==> config.mk <==
export PLATFORM = ihp-sg13g2
export DESIGN_NAME = sccomp_run_ctrl
export DESIGN_NICKNAME = d
export VERILOG_FILES = /design/src/rtl/sccomp_run_ctrl.sv
export SDC_FILE = /design/constraint.sdc
export NUM_CORES = 1
export LEC_CHECK = 0
export ABC_CLOCK_PERIOD_IN_PS = 3150
export BUFFER_PORTS_ARGS = -buffer_cell sg13g2_buf_4
export CAP_MARGIN = 15
export CORE_AREA = 20 20 107 110
export CTS_CLUSTER_DIAMETER = 40
export DETAILED_ROUTE_END_ITERATION = 10
export DIE_AREA = 0 0 127 130
export PLACE_DENSITY = 0.84
export SYNTH_ARGS = -nofsm -noshare
export SYNTH_HDL_FRONTEND = slang
export SYNTH_SLANG_ARGS = --single-unit
==> constraint.sdc <==
create_clock -name clk_in -period 3.15 [get_ports clk_in]
set_input_delay 0 -clock clk_in [delete_from_list [all_inputs] [get_ports clk_in]]
set_output_delay 0 -clock clk_in [all_outputs]
set_load 0.01 [all_outputs]
==> src/rtl/sccomp_run_ctrl.sv <==
// ============================================================================
// sccomp_run_ctrl -- run/step/breakpoint controller for a single-cycle CPU
//
// Produces a one-cycle CPU clock enable (cpu_en) from a free-running
// divider tick. Supports free run, single step, a single pc breakpoint, and
// a sticky pc-fault halt for pcs that fall outside the instruction memory.
//
// Configuration macro:
//   RUN_CTRL_BKPT_EN  defined   -> breakpoint compare active in RUN
//                     undefined -> bkpt_addr ignored, HALT only via fault
//
// Parameters:
//   DIV        clk_in cycles per enable tick (>= 1)
//   TEXT_BASE  byte address of instruction word 0
//   IMEM_AW    instruction-memory word-address width
//   CNT_W      retired-instruction counter width
//
// Ports:
//   clk_in     in   sole clock, rising edge
//   reset      in   asynchronous, active-high
//   run        in   level, request free run
//   step       in   rising edge requests one instruction
//   bkpt_addr  in   breakpoint byte address
//   pc         in   current CPU pc
//   cpu_en     out  CPU clock enable, one clk_in cycle wide
//   imem_addr  out  instruction word address derived from pc
//   pc_fault   out  sticky pc fault, cleared only by reset
//   halted     out  state == HALT
//   state      out  IDLE=00 RUN=01 STEP=10 HALT=11
//   inst_cnt   out  count of cpu_en pulses (wraps)
// ============================================================================
module sccomp_run_ctrl #(
  parameter int          DIV       = 10,
  parameter logic [31:0] TEXT_BASE = 32'h0040_0000,
  parameter int          IMEM_AW   = 11,
  parameter int          CNT_W     = 32
) (
  input  logic               clk_in,
  input  logic               reset,
  input  logic               run,
  input  logic               step,
  input  logic [31:0]        bkpt_addr,
  input  logic [31:0]        pc,
  output logic               cpu_en,
  output logic [IMEM_AW-1:0] imem_addr,
  output logic               pc_fault,
  output logic               halted,
  output logic [1:0]         state,
  output logic [CNT_W-1:0]   inst_cnt
);

  typedef enum logic [1:0] {
    S_IDLE = 2'b00,
    S_RUN  = 2'b01,
    S_STEP = 2'b10,
    S_HALT = 2'b11
  } state_t;

  // A width of at least 1 keeps DIV=1 legal; the counter then sits at 0 and
  // tick is permanently high.
  localparam int                DIV_W      = (DIV > 1) ? $clog2(DIV) : 1;
  localparam logic [DIV_W-1:0]  DIV_LAST   = DIV_W'(DIV - 1);
  // Byte size of the instruction memory; one extra bit so IMEM_AW=30 fits.
  localparam logic [32:0]       IMEM_BYTES = 33'(4) << IMEM_AW;

  state_t              state_q, state_d;
  logic [DIV_W-1:0]    div_cnt;
  logic                tick;
  logic                step_q;
  logic                step_edge;
  logic                pc_fault_q;
  logic [CNT_W-1:0]    inst_cnt_q;
  logic [31:0]         offset;
  logic                fault;
  logic                bkpt_hit;
  logic                active;

  // --------------------------------------------------------------------------
  // Address map and fault detection (pure combinational on pc)
  // --------------------------------------------------------------------------
  assign offset    = pc - TEXT_BASE;
  assign imem_addr = offset[IMEM_AW+1:2];
  assign fault     = (pc < TEXT_BASE)
                   || ({1'b0, offset} >= IMEM_BYTES)
                   || (pc[1:0] != 2'b00);

`ifdef RUN_CTRL_BKPT_EN
  assign bkpt_hit = (state_q == S_RUN) && (pc == bkpt_addr);
`else
  // The port stays for pin compatibility; fold it into an unused net.
  logic unused_bkpt;
  assign unused_bkpt = ^bkpt_addr;
  assign bkpt_hit    = 1'b0;
`endif

  // --------------------------------------------------------------------------
  // Divider, step history, fault flag, counter and state register
  // --------------------------------------------------------------------------
  assign tick      = (div_cnt == DIV_LAST);
  assign step_edge = step && !step_q;
  assign active    = (state_q == S_RUN) || (state_q == S_STEP);

  // NOTE: every register here uses non-blocking assignment so all flops
  // sample the same pre-edge values regardless of statement order.
  always_ff @(posedge clk_in or posedge reset) begin
    if (reset) begin
      div_cnt    <= '0;
      step_q     <= 1'b0;
      pc_fault_q <= 1'b0;
      inst_cnt_q <= '0;
      state_q    <= S_IDLE;
    end else begin
      div_cnt    <= tick ? '0 : div_cnt + 1'b1;
      step_q     <= step;
      pc_fault_q <= pc_fault_q || (active && fault);
      if (cpu_en) inst_cnt_q <= inst_cnt_q + 1'b1;
      state_q    <= state_d;
    end
  end

  // --------------------------------------------------------------------------
  // Next-state and enable logic
  // --------------------------------------------------------------------------
  // NOTE: defaults are assigned before the case so no path leaves a signal
  // unassigned, which would otherwise infer a latch.
  always_comb begin
    state_d = state_q;
    cpu_en  = 1'b0;
    case (state_q)
      S_IDLE: begin
        if (run)            state_d = S_RUN;
        else if (step_edge) state_d = S_STEP;
      end
      S_RUN: begin
        cpu_en = tick && !fault && !bkpt_hit;
        if (fault)                state_d = S_HALT;
        else if (!run)            state_d = S_IDLE;
        else if (tick && bkpt_hit) state_d = S_HALT;
      end
      S_STEP: begin
        cpu_en = tick && !fault;
        if (fault)     state_d = S_HALT;
        else if (tick) state_d = S_IDLE;
      end
      S_HALT: begin
        // A faulted controller stays parked until reset.
        if (pc_fault_q)     state_d = S_HALT;
        else if (step_edge) state_d = S_STEP;
        else if (!run)      state_d = S_IDLE;
      end
      default: state_d = S_IDLE;
    endcase
  end

  assign pc_fault = pc_fault_q;
  assign halted   = (state_q == S_HALT);
  assign state    = state_q;
  assign inst_cnt = inst_cnt_q;

endmodule

==> results of run 1 <==
==> final cells by class <==
type                            instances  area share
Clock buffer                            9      0.0284
Timing Repair Buffer                   70       0.210
Inverter                                9      0.0106
Multi-Input combinational cell        134       0.325
Sequential cell                        40       0.425
==> cells in the mapped netlist, types with 2 or more instances <==
library cell / n / area [sq um]
dfrbpq_1: 40 / 1960
xnor2_1: 26 / 377
nand2_1: 16 / 116
nand3_1: 14 / 127
nand4_1: 13 / 142
buf_1: 12 / 87.1
inv_1: 9 / 49.0
nor3_1: 9 / 81.6
xor2_1: 9 / 131
nor2_1: 7 / 50.8
nor4_1: 6 / 65.3
o21ai_1: 5 / 45.4
and2_1: 4 / 36.3
nand2b_1: 4 / 36.3
nor2b_1: 4 / 36.3
nor4_2: 4 / 87.1
a21oi_1: 2 / 18.1
and3_1: 2 / 25.4
and4_1: 2 / 29.0
or4_1: 2 / 29.0
==> flip-flops by register name, summed over array words and instances, names as in the netlist <==
signal / flops
inst_cnt: 32
div_cnt: 4
state: 2
pc_fault: 1
step_q: 1
==> worst max-delay path: stages (launching register included) <==
cell	delay, ns
dfrbpq_1	0.26
xor2_1	0.17
nand3_1	0.27
or4_1	0.27
buf_1	0.18
nor3_1	0.15
xnor2_1	0.12
==> logic make-up after synthesis <==
kind of cell / synth area share
AND/OR/NAND/NOR: 0.252
buffers and inverters: 0.0480
AO/OA/AOI/OAI: 0.0205
flip-flops: 0.539
XOR/XNOR: 0.140
==> metrics by stage <==
stage | instances | total power, W
2_1_floorplan | 197 | 0.000766
3_3_place_gp | 251 | 0.000812
3_5_place_dp | 251 | 0.000814
4_1_cts | 262 | 0.00103
5_1_grt | 262 | 0.00105
6_report | 262 | 0.00102
==> report_power, final <==
part	internal (W)	switching, W
combinational	0.0000564	0.0000520
sequential	0.000688	0.0000115
clock	0.000105	0.000106
total	0.000849	0.000169
==> routing by layer <==
layer / vias up / share of wire
Metal5: - / 0
Metal4: 0 / 0.018
Metal2: 670 / 0.53
Metal3: 18 / 0.45
Metal1: 835 / -
==> what timing repair did <==
action	4_1_cts	5_1_grt
hold buffers	2	0
hold endpoints to repair	2	0
resized for setup	0	0
setup buffers	0	0
==> path summary, 6_finish.rpt <==
check / to / slack, ns
setup reg to reg: inst_cnt[11]$_DFFE_PP0P_ / 1.61
hold reg to reg: inst_cnt[31]$_DFFE_PP0P_ / 0.29
max in group asynchronous: inst_cnt[20]$_DFFE_PP0P_ / 2.28
setup / recovery: inst_cnt[11]$_DFFE_PP0P_ / 1.61
hold / removal: imem_addr[4] / 0.000008
min in group asynchronous: inst_cnt[15]$_DFFE_PP0P_ / 0.10
==> flow_summary.json, run 1 <==
{
  "status": "finished, final reports clean",
  "cts-root-buf": "buf_4",
  "leakage_nw": 215,
  "routabilityCongestion": 0.522,
  "stdcell_area_sq_um": 4610,
  "dpl-instance-area_sq_um": 4440,
  "fp.dieH_microns": 130,
  "htree_levels": 3,
  "drive_above_1_share": 0.290,
  "track_usage": 0.0586,
  "min_path_type": "primary input to output port",
  "clockBufferDepth": 2,
  "ys_ff_latch": 40,
  "ys_seq_area_frac": 0.539,
  "firstDrtPassIters": 4,
  "busiest_layer": "Metal2",
  "io_buffers": 61,
  "cts_sinks": 40,
  "reg2regPathDepth": 6,
  "layout_commonest_cell": "buf_4",
  "hold_viol": 0,
  "skew_ns": 0.00431,
  "metal4_usage": 0.00111,
  "min_period_ns": 1.54,
  "antenna_cells": 0,
  "worstMarginPinSlew_ns": 0.460,
  "via_count": 1523,
  "grt_max_degree": 9,
  "dieArea_sq_um": 16500,
  "synth_nets": 265,
  "area_delta_synth_final_pct": 26.8,
  "core_area_sq_um": 7510,
  "grtUsagemetal2": 0.141,
  "pwr_density_cell_nw_per_um2": 221,
  "synth_cells": 197,
  "die_w_microns": 127,
  "setup_tns_ns": 0,
  "wl_per_cell_microns": 25.2,
  "antenna_left": 0,
  "cp-startpoint": "state[0]$_DFFE_PP0P_",
  "post-route-util": 0.613,
  "dr.first_iter.drc_count": 54,
  "setup_viol": 0,
  "worstPathArrival_ns": 1.64,
  "clk_pin_slew_ns": 0.04,
  "endpoint_kind": "flop",
  "synth-warning-count": 1,
  "finalWirelength_microns": 6600,
  "holdPathStages": 0,
  "relSlewSlack": 0.816,
  "clk_latency_ns": 0.22,
  "grt_pass1_wl_microns": 10700,
  "fin_ws_ns": 1.61,
  "start_kind": "flop",
  "groute.layer.metal3.usage": 0.0970,
  "layout.nets": 332,
  "preCtsSetupSlack_ns": 1.59,
  "drv_fanout": 0,
  "wl_metal2_microns": 3510,
  "hpwl_microns": 5380,
  "multiInputGateArea_sq_um": 1500,
  "critPathKind": "flop to flop",
  "io_pins": 116,
  "dr_wl_metal3_microns": 2970,
  "r2r-start": "state[0]$_DFFE_PP0P_",
  "rows": 23,
  "drc": 0,
  "cp_max_fo": 8,
  "synthFlopType": "dfrbpq_1",
  "min-delay-start": "pc[6]",
  "initial_core_util": 0.484,
  "fin_hold_ws_ns": 0.00000825,
  "cts_tree": "built",
  "fill_cells": 381,
  "syn_area_sq_um": 3630,
  "seqCellArea_sq_um": 1960,
  "grt_overflow": 0,
  "syn_avg_cell_area_sq_um": 18.4,
  "routed-wl-metal4_microns": 120,
  "grt_pass1_vias": 1674,
  "antenna_found_initial": 0,
  "rsz0062_at_grt": "no",
  "cts_buffers": 9,
  "fmax_ghz": 0.648,
  "vdd_ir_drop_max_mv": 1.72,
  "mostFrequentLayoutCells": "buf_4, dfrbpq_1, xnor2_1",
  "vias_per_cell": 5.81,
  "drv_slew": 0,
  "drv_cap": 0,
  "tapCellCount": 0,
  "synth_cell_types": 27,
  "required_ns": 3.24,
  "fin_crit_sh": 0.490
}
Power figures use the tool's default switching activity.
==> run 2, diff against run 1 <==
==> config.mk (replaced) <==
export PLATFORM = ihp-sg13g2
export DESIGN_NAME = sccomp_run_ctrl
export DESIGN_NICKNAME = d
export VERILOG_FILES = /design/src/rtl/sccomp_run_ctrl.sv
export SDC_FILE = /design/constraint.sdc
export NUM_CORES = 1
export LEC_CHECK = 0
export ABC_CLOCK_PERIOD_IN_PS = 1500
export BUFFER_PORTS_ARGS = -buffer_cell sg13g2_buf_4
export CAP_MARGIN = 15
export CORE_AREA = 20 20 109 112
export CTS_CLUSTER_DIAMETER = 40
export DETAILED_ROUTE_END_ITERATION = 10
export DIE_AREA = 0 0 129 132
export PLACE_DENSITY = 0.81
export SYNTH_ARGS = -nofsm -noshare
export SYNTH_HDL_FRONTEND = slang
export SYNTH_SLANG_ARGS = --single-unit
==> constraint.sdc (replaced) <==
create_clock -name clk_in -period 1.5 [get_ports clk_in]
set_input_delay 0 -clock clk_in [delete_from_list [all_inputs] [get_ports clk_in]]
set_output_delay 0 -clock clk_in [all_outputs]
set_load 0.01 [all_outputs]
==> run 2 against run 1 <==
Net effect: via count up 6.4%; critical endpoint unchanged; die area up 3.1%; largest cell class unchanged; sequential power up 110%; final area up 1.9%; critical path depth up 1; global-route usage up 0.20 points; maximum frequency up 14%.
==> flow_summary.json, run 2 (synthesized netlist as in run 1, its figures left out) <==
{
  "status": "finished, final reports clean",
  "power_frac_seq": 0.672,
  "antenna_cells": 0,
  "hpwl_microns": 6040,
  "postCtsHoldBufs": 1,
  "cp_num_cells": 7,
  "rsz0062_at_grt": "no",
  "cts_sinks": 40,
  "layout.nets": 344,
  "crit_chain": "nor2b_1 > nand3_1 > buf_1 > or4_1 > buf_2 > nor3_1 > xnor2_1",
  "finalWirelength_microns": 7290,
  "mostFrequentLayoutCells": "buf_4, dfrbpq_1, xnor2_1",
  "layout_commonest_cell": "buf_4",
  "clk_latency_ns": 0.22,
  "grt_overflow": 0,
  "pwr-share-clk": 0.207,
  "relSlewSlack": 0.874,
  "switching_share": 0.169,
  "combPwrFrac": 0.121,
  "drive_above_1_share": 0.288,
  "vdd_ir_drop_max_mv": 4.44,
  "cp_max_fo": 8,
  "cts_buffers": 9,
  "internal_power_w": 0.00179,
  "clk_pin_slew_ns": 0.04,
  "start_kind": "flop",
  "reg2regPathDepth": 7,
  "cp_top_family": "simple AND/OR/NAND/NOR gates",
  "fin_crit_sh": 0.904,
  "min_period_ns": 1.36,
  "grt_pass1_vias": 1691,
  "clockBufferDepth": 2,
  "leakage_nw": 213,
  "rows": 23,
  "tapCellCount": 0,
  "dieArea_sq_um": 17000,
  "largest_reg_flops": 32,
  "io_buffers": 61,
  "htree_levels": 3,
  "track_usage": 0.0607,
  "via_count": 1621,
  "grt_pass1_wl_microns": 11200,
  "fp.dieH_microns": 132,
  "holdPathStages": 0,
  "drv_slew": 0,
  "initial_core_util": 0.471,
  "core_area_sq_um": 7720,
  "routabilityCongestion": 0.541,
  "cts_resized": 0,
  "area_delta_synth_final_pct": 29.3,
  "drv_cap": 0,
  "min_path_type": "primary input to output port",
  "pwr_density_cell_nw_per_um2": 460,
  "critPathKind": "flop to flop",
  "antenna_found_initial": 0,
  "skew_ns": 0.00398,
  "cp_slowest_cell": "or4_1",
  "grt_max_degree": 9,
  "worstMarginPinSlew_ns": 0.316,
  "fmax_ghz": 0.737,
  "antenna_left": 0,
  "dr.first_iter.drc_count": 61,
  "switchingPower_w": 0.000365,
  "hold_viol": 0,
  "drc": 0,
  "setup_viol": 0,
  "vias_per_cell": 5.92,
  "endpoint_kind": "flop",
  "fin_hold_ws_ns": 0.00000825,
  "drv_fanout": 0,
  "firstDrtPassIters": 4,
  "cts_tree": "built",
  "io_pins": 116,
  "required_ns": 1.59,
  "cts_setup_buffers": 0,
  "worstPathArrival_ns": 1.45,
  "setup_tns_ns": 0,
  "cp_num_buf_inv": 2,
  "wl_per_cell_microns": 26.6,
  "fill_cells": 434,
  "critPathMaxStageDelay_ns": 0.23,
  "die_w_microns": 129,
  "cts-root-buf": "buf_4"
}
[run 2: changes by cell type in the layout (fill, tap and decap cells not counted)]
cell / change
dlygate4sd3_1: -1
buf_1: +10
buf_4: +1
buf_2: +2
[run 2: final timing paths]
check | slack [ns] | from | endpoint
worst max-delay path | 0.14 | div_cnt[3]$_DFF_PP0_ | inst_cnt[11]$_DFFE_PP0P_
worst max register to register | 0.14 | div_cnt[3]$_DFF_PP0_ | inst_cnt[11]$_DFFE_PP0P_
worst min-delay path | 0.000008 | pc[6] | imem_addr[4]
min in group asynchronous | 0.07 | reset | inst_cnt[18]$_DFFE_PP0P_
max in group asynchronous | 0.98 | reset | inst_cnt[22]$_DFFE_PP0P_
worst min register to register | 0.28 | inst_cnt[31]$_DFFE_PP0P_ | inst_cnt[31]$_DFFE_PP0P_
[run 2: per-layer routing]
layer / track usage / share of wire / wire length, microns
Metal5: 0 / 0 / 0
Metal3: 0.0938 / 0.44 / 3210
Metal4: 0 / 0.023 / 165
Metal2: 0.155 / 0.54 / 3910
[run 2: power by group through the flow]
stage	clock network, W	logic [W]	registers [W]
finish	0.000446	0.000261	0.00145
global route	0.000484	0.000293	0.00145
CTS	0.000457	0.000265	0.00145
detailed placement	0	0.000262	0.00147
global placement	0	0.000255	0.00147
floorplan	0	0.000125	0.00148
[run 2: through the flow]
stage                     area, sq um  total power, W  cells  setup slack [ns]   util
after detailed placement         4550         0.00173    264             0.146  0.589
after CTS                        4700         0.00217    274             0.148  0.608
after global routing             4700         0.00223    274            0.0357  0.608
after global placement           4550         0.00172    264             0.187  0.589
after floorplan                  3630         0.00161    197             0.179      -
final                            4700         0.00216    274             0.144  0.608
[run 2: final cells by class]
type	count	area (sq um)	share of cell area
Clock buffer	9	131	0.0278
Inverter	9	49.0	0.0104
Multi-Input combinational cell	134	1500	0.319
Sequential cell	40	1960	0.417
Timing Repair Buffer	82	1060	0.225
==> run 3, diff against run 2 <==
==> config.mk (replaced) <==
export PLATFORM = ihp-sg13g2
export DESIGN_NAME = sccomp_run_ctrl
export DESIGN_NICKNAME = d
export VERILOG_FILES = /design/src/rtl/sccomp_run_ctrl.sv
export SDC_FILE = /design/constraint.sdc
export NUM_CORES = 1
export LEC_CHECK = 0
export ABC_CLOCK_PERIOD_IN_PS = 1600
export BUFFER_PORTS_ARGS = -buffer_cell sg13g2_buf_4
export CAP_MARGIN = 15
export CORE_AREA = 20 20 107 110
export CTS_CLUSTER_DIAMETER = 40
export DETAILED_ROUTE_END_ITERATION = 10
export DIE_AREA = 0 0 127 130
export PLACE_DENSITY = 0.84
export SYNTH_ARGS = -nofsm -noshare
export SYNTH_HDL_FRONTEND = slang
export SYNTH_SLANG_ARGS = --single-unit
==> constraint.sdc (replaced) <==
create_clock -name clk_in -period 1.6 [get_ports clk_in]
set_input_delay 0 -clock clk_in [delete_from_list [all_inputs] [get_ports clk_in]]
set_output_delay 0 -clock clk_in [all_outputs]
set_load 0.01 [all_outputs]
==> run 3 against run 2 <==
Net effect: global-route usage decreased by 0.16 points; sequential share of layout area increased by 0.29 points; critical path depth shrank 1; first-iteration DRC count rose by 13%; worst setup slack improved by 0.0087 ns; maximum frequency decreased by 6.3%; final area is 0.70% lower; critical path type unchanged; die area decreased by 3.0%; highest routed layer unchanged; non-clock buffer count is 5 lower; clock skew grew 0.00092 ns.
==> flow_summary.json, run 3 (synthesized netlist as in run 1, its figures left out) <==
{
  "cts_tree": "built",
  "status": "finished, final reports clean",
  "vias_per_cell": 5.74,
  "clockBufferDepth": 2,
  "via_count": 1544,
  "cts_sinks": 40,
  "die_w_microns": 127,
  "drv_cap": 0,
  "layout_commonest_cell": "buf_4",
  "grt_max_degree": 9,
  "start_kind": "flop",
  "drc": 0,
  "routabilityCongestion": 0.519,
  "tapCellCount": 0,
  "dr.first_iter.drc_count": 69,
  "crit_chain": "nor2b_1 > nand3_1 > or4_1 > buf_2 > nor3_1 > xnor2_1",
  "hold-path-endpoint": "imem_addr[4]",
  "hpwl_microns": 5560,
  "pwr_density_cell_nw_per_um2": 432,
  "firstDrtPassIters": 4,
  "preCtsSetupSlack_ns": 0.156,
  "cp_num_buf_inv": 1,
  "worstPathArrival_ns": 1.55,
  "worstMarginPinSlew_ns": 0.309,
  "drive_above_1_share": 0.294,
  "skew_ns": 0.00489,
  "fp.dieH_microns": 130,
  "clk_pin_slew_ns": 0.04,
  "rrSetupSlack_ns": 0.15,
  "reg2regPathDepth": 6,
  "setup_viol": 0,
  "cp_slowest_cell": "or4_1",
  "drv_slew": 0,
  "fmax_ghz": 0.691,
  "io_pins": 116,
  "hold_viol": 0,
  "clk_latency_ns": 0.22,
  "cp_top_family": "simple AND/OR/NAND/NOR gates",
  "r2r_end": "inst_cnt[17]$_DFFE_PP0P_",
  "rows": 23,
  "cts_resized": 0,
  "critPathKind": "flop to flop",
  "required_ns": 1.70,
  "antenna_left": 0,
  "critPathMaxStageDelay_ns": 0.27,
  "finalWirelength_microns": 6820,
  "holdPathStages": 0,
  "antenna_cells": 0,
  "grt_pass1_wl_microns": 10600,
  "layout.nets": 339,
  "fin_crit_sh": 0.905,
  "wl_per_cell_microns": 25.3,
  "rsz0062_at_grt": "no",
  "io_buffers": 61,
  "min_period_ns": 1.45,
  "drv_fanout": 0,
  "grt_pass1_vias": 1685,
  "cts-root-buf": "buf_4",
  "cts_buffers": 9,
  "track_usage": 0.0591,
  "cp_max_fo": 8,
  "initial_core_util": 0.484,
  "largest_reg_flops": 32,
  "area_delta_synth_final_pct": 28.4,
  "r2r-start": "div_cnt[0]$_DFF_PP0_",
  "setup_tns_ns": 0,
  "dieArea_sq_um": 16500,
  "leakage_nw": 210,
  "vdd_ir_drop_max_mv": 4.09,
  "mostFrequentLayoutCells": "buf_4, dfrbpq_1, xnor2_1",
  "htree_levels": 3,
  "min_path_type": "primary input to output port",
  "fin_ws_ns": 0.152,
  "antenna_found_initial": 0,
  "endpoint_kind": "flop",
  "grt_overflow": 0,
  "relSlewSlack": 0.877,
  "core_area_sq_um": 7510,
  "min-delay-start": "pc[6]"
}
run 3: how the worst max path moves through the flow:
| stage | cells after the start | endpoint | start |
|---|---|---|---|
| after CTS | 5 | inst_cnt[5]$_DFFE_PP0P_ | state[1]$_DFFE_PP0P_ |
| after global placement | 5 | inst_cnt[5]$_DFFE_PP0P_ | state[1]$_DFFE_PP0P_ |
| after detailed placement | 5 | inst_cnt[5]$_DFFE_PP0P_ | state[1]$_DFFE_PP0P_ |
| after global routing | 6 | inst_cnt[31]$_DFFE_PP0P_ | state[1]$_DFFE_PP0P_ |
| after floorplan | 6 | inst_cnt[31]$_DFFE_PP0P_ | inst_cnt[3]$_DFFE_PP0P_ |
| final | 6 | inst_cnt[17]$_DFFE_PP0P_ | div_cnt[0]$_DFF_PP0_ |
run 3: metal layers:
metal | wire length (microns) | track usage
Metal2 | 3700 | 0.150
Metal3 | 3010 | 0.0923
Metal4 | 107 | 0.000556
Metal5 | 0 | 0
run 3: area by class of cell:
type | count | area, sq um
Fill cell | 385 | 2850
Sequential cell | 40 | 1960
Clock buffer | 9 | 131
Inverter | 9 | 49.0
Timing Repair Buffer | 77 | 1030
Multi-Input combinational cell | 134 | 1500
run 3: power breakdown:
| part | internal (W) | switching (W) |
|---|---|---|
| sequential | 0.00135 | 0.0000122 |
| clock | 0.000206 | 0.000203 |
| combinational | 0.000121 | 0.000117 |
| total | 0.00168 | 0.000333 |
run 3: repair_timing:
action | CTS | global route
setup buffers | 0 | 0
hold buffers | 2 | 0
hold endpoints to repair | 2 | 0
run 3: through the flow:
stage / hold slack [ns] / std cells / area, sq um / util / power [W]
floorplan: 0.0322 / 197 / 3630 / - / 0.00151
global placement: 0.0000401 / 258 / 4500 / 0.599 / 0.00161
detailed placement: 0.0000401 / 258 / 4500 / 0.599 / 0.00162
CTS: 0.0000401 / 269 / 4660 / 0.621 / 0.00203
global route: 0.0000672 / 269 / 4660 / 0.621 / 0.00208
finish: 0.00000825 / 269 / 4660 / 0.621 / 0.00201
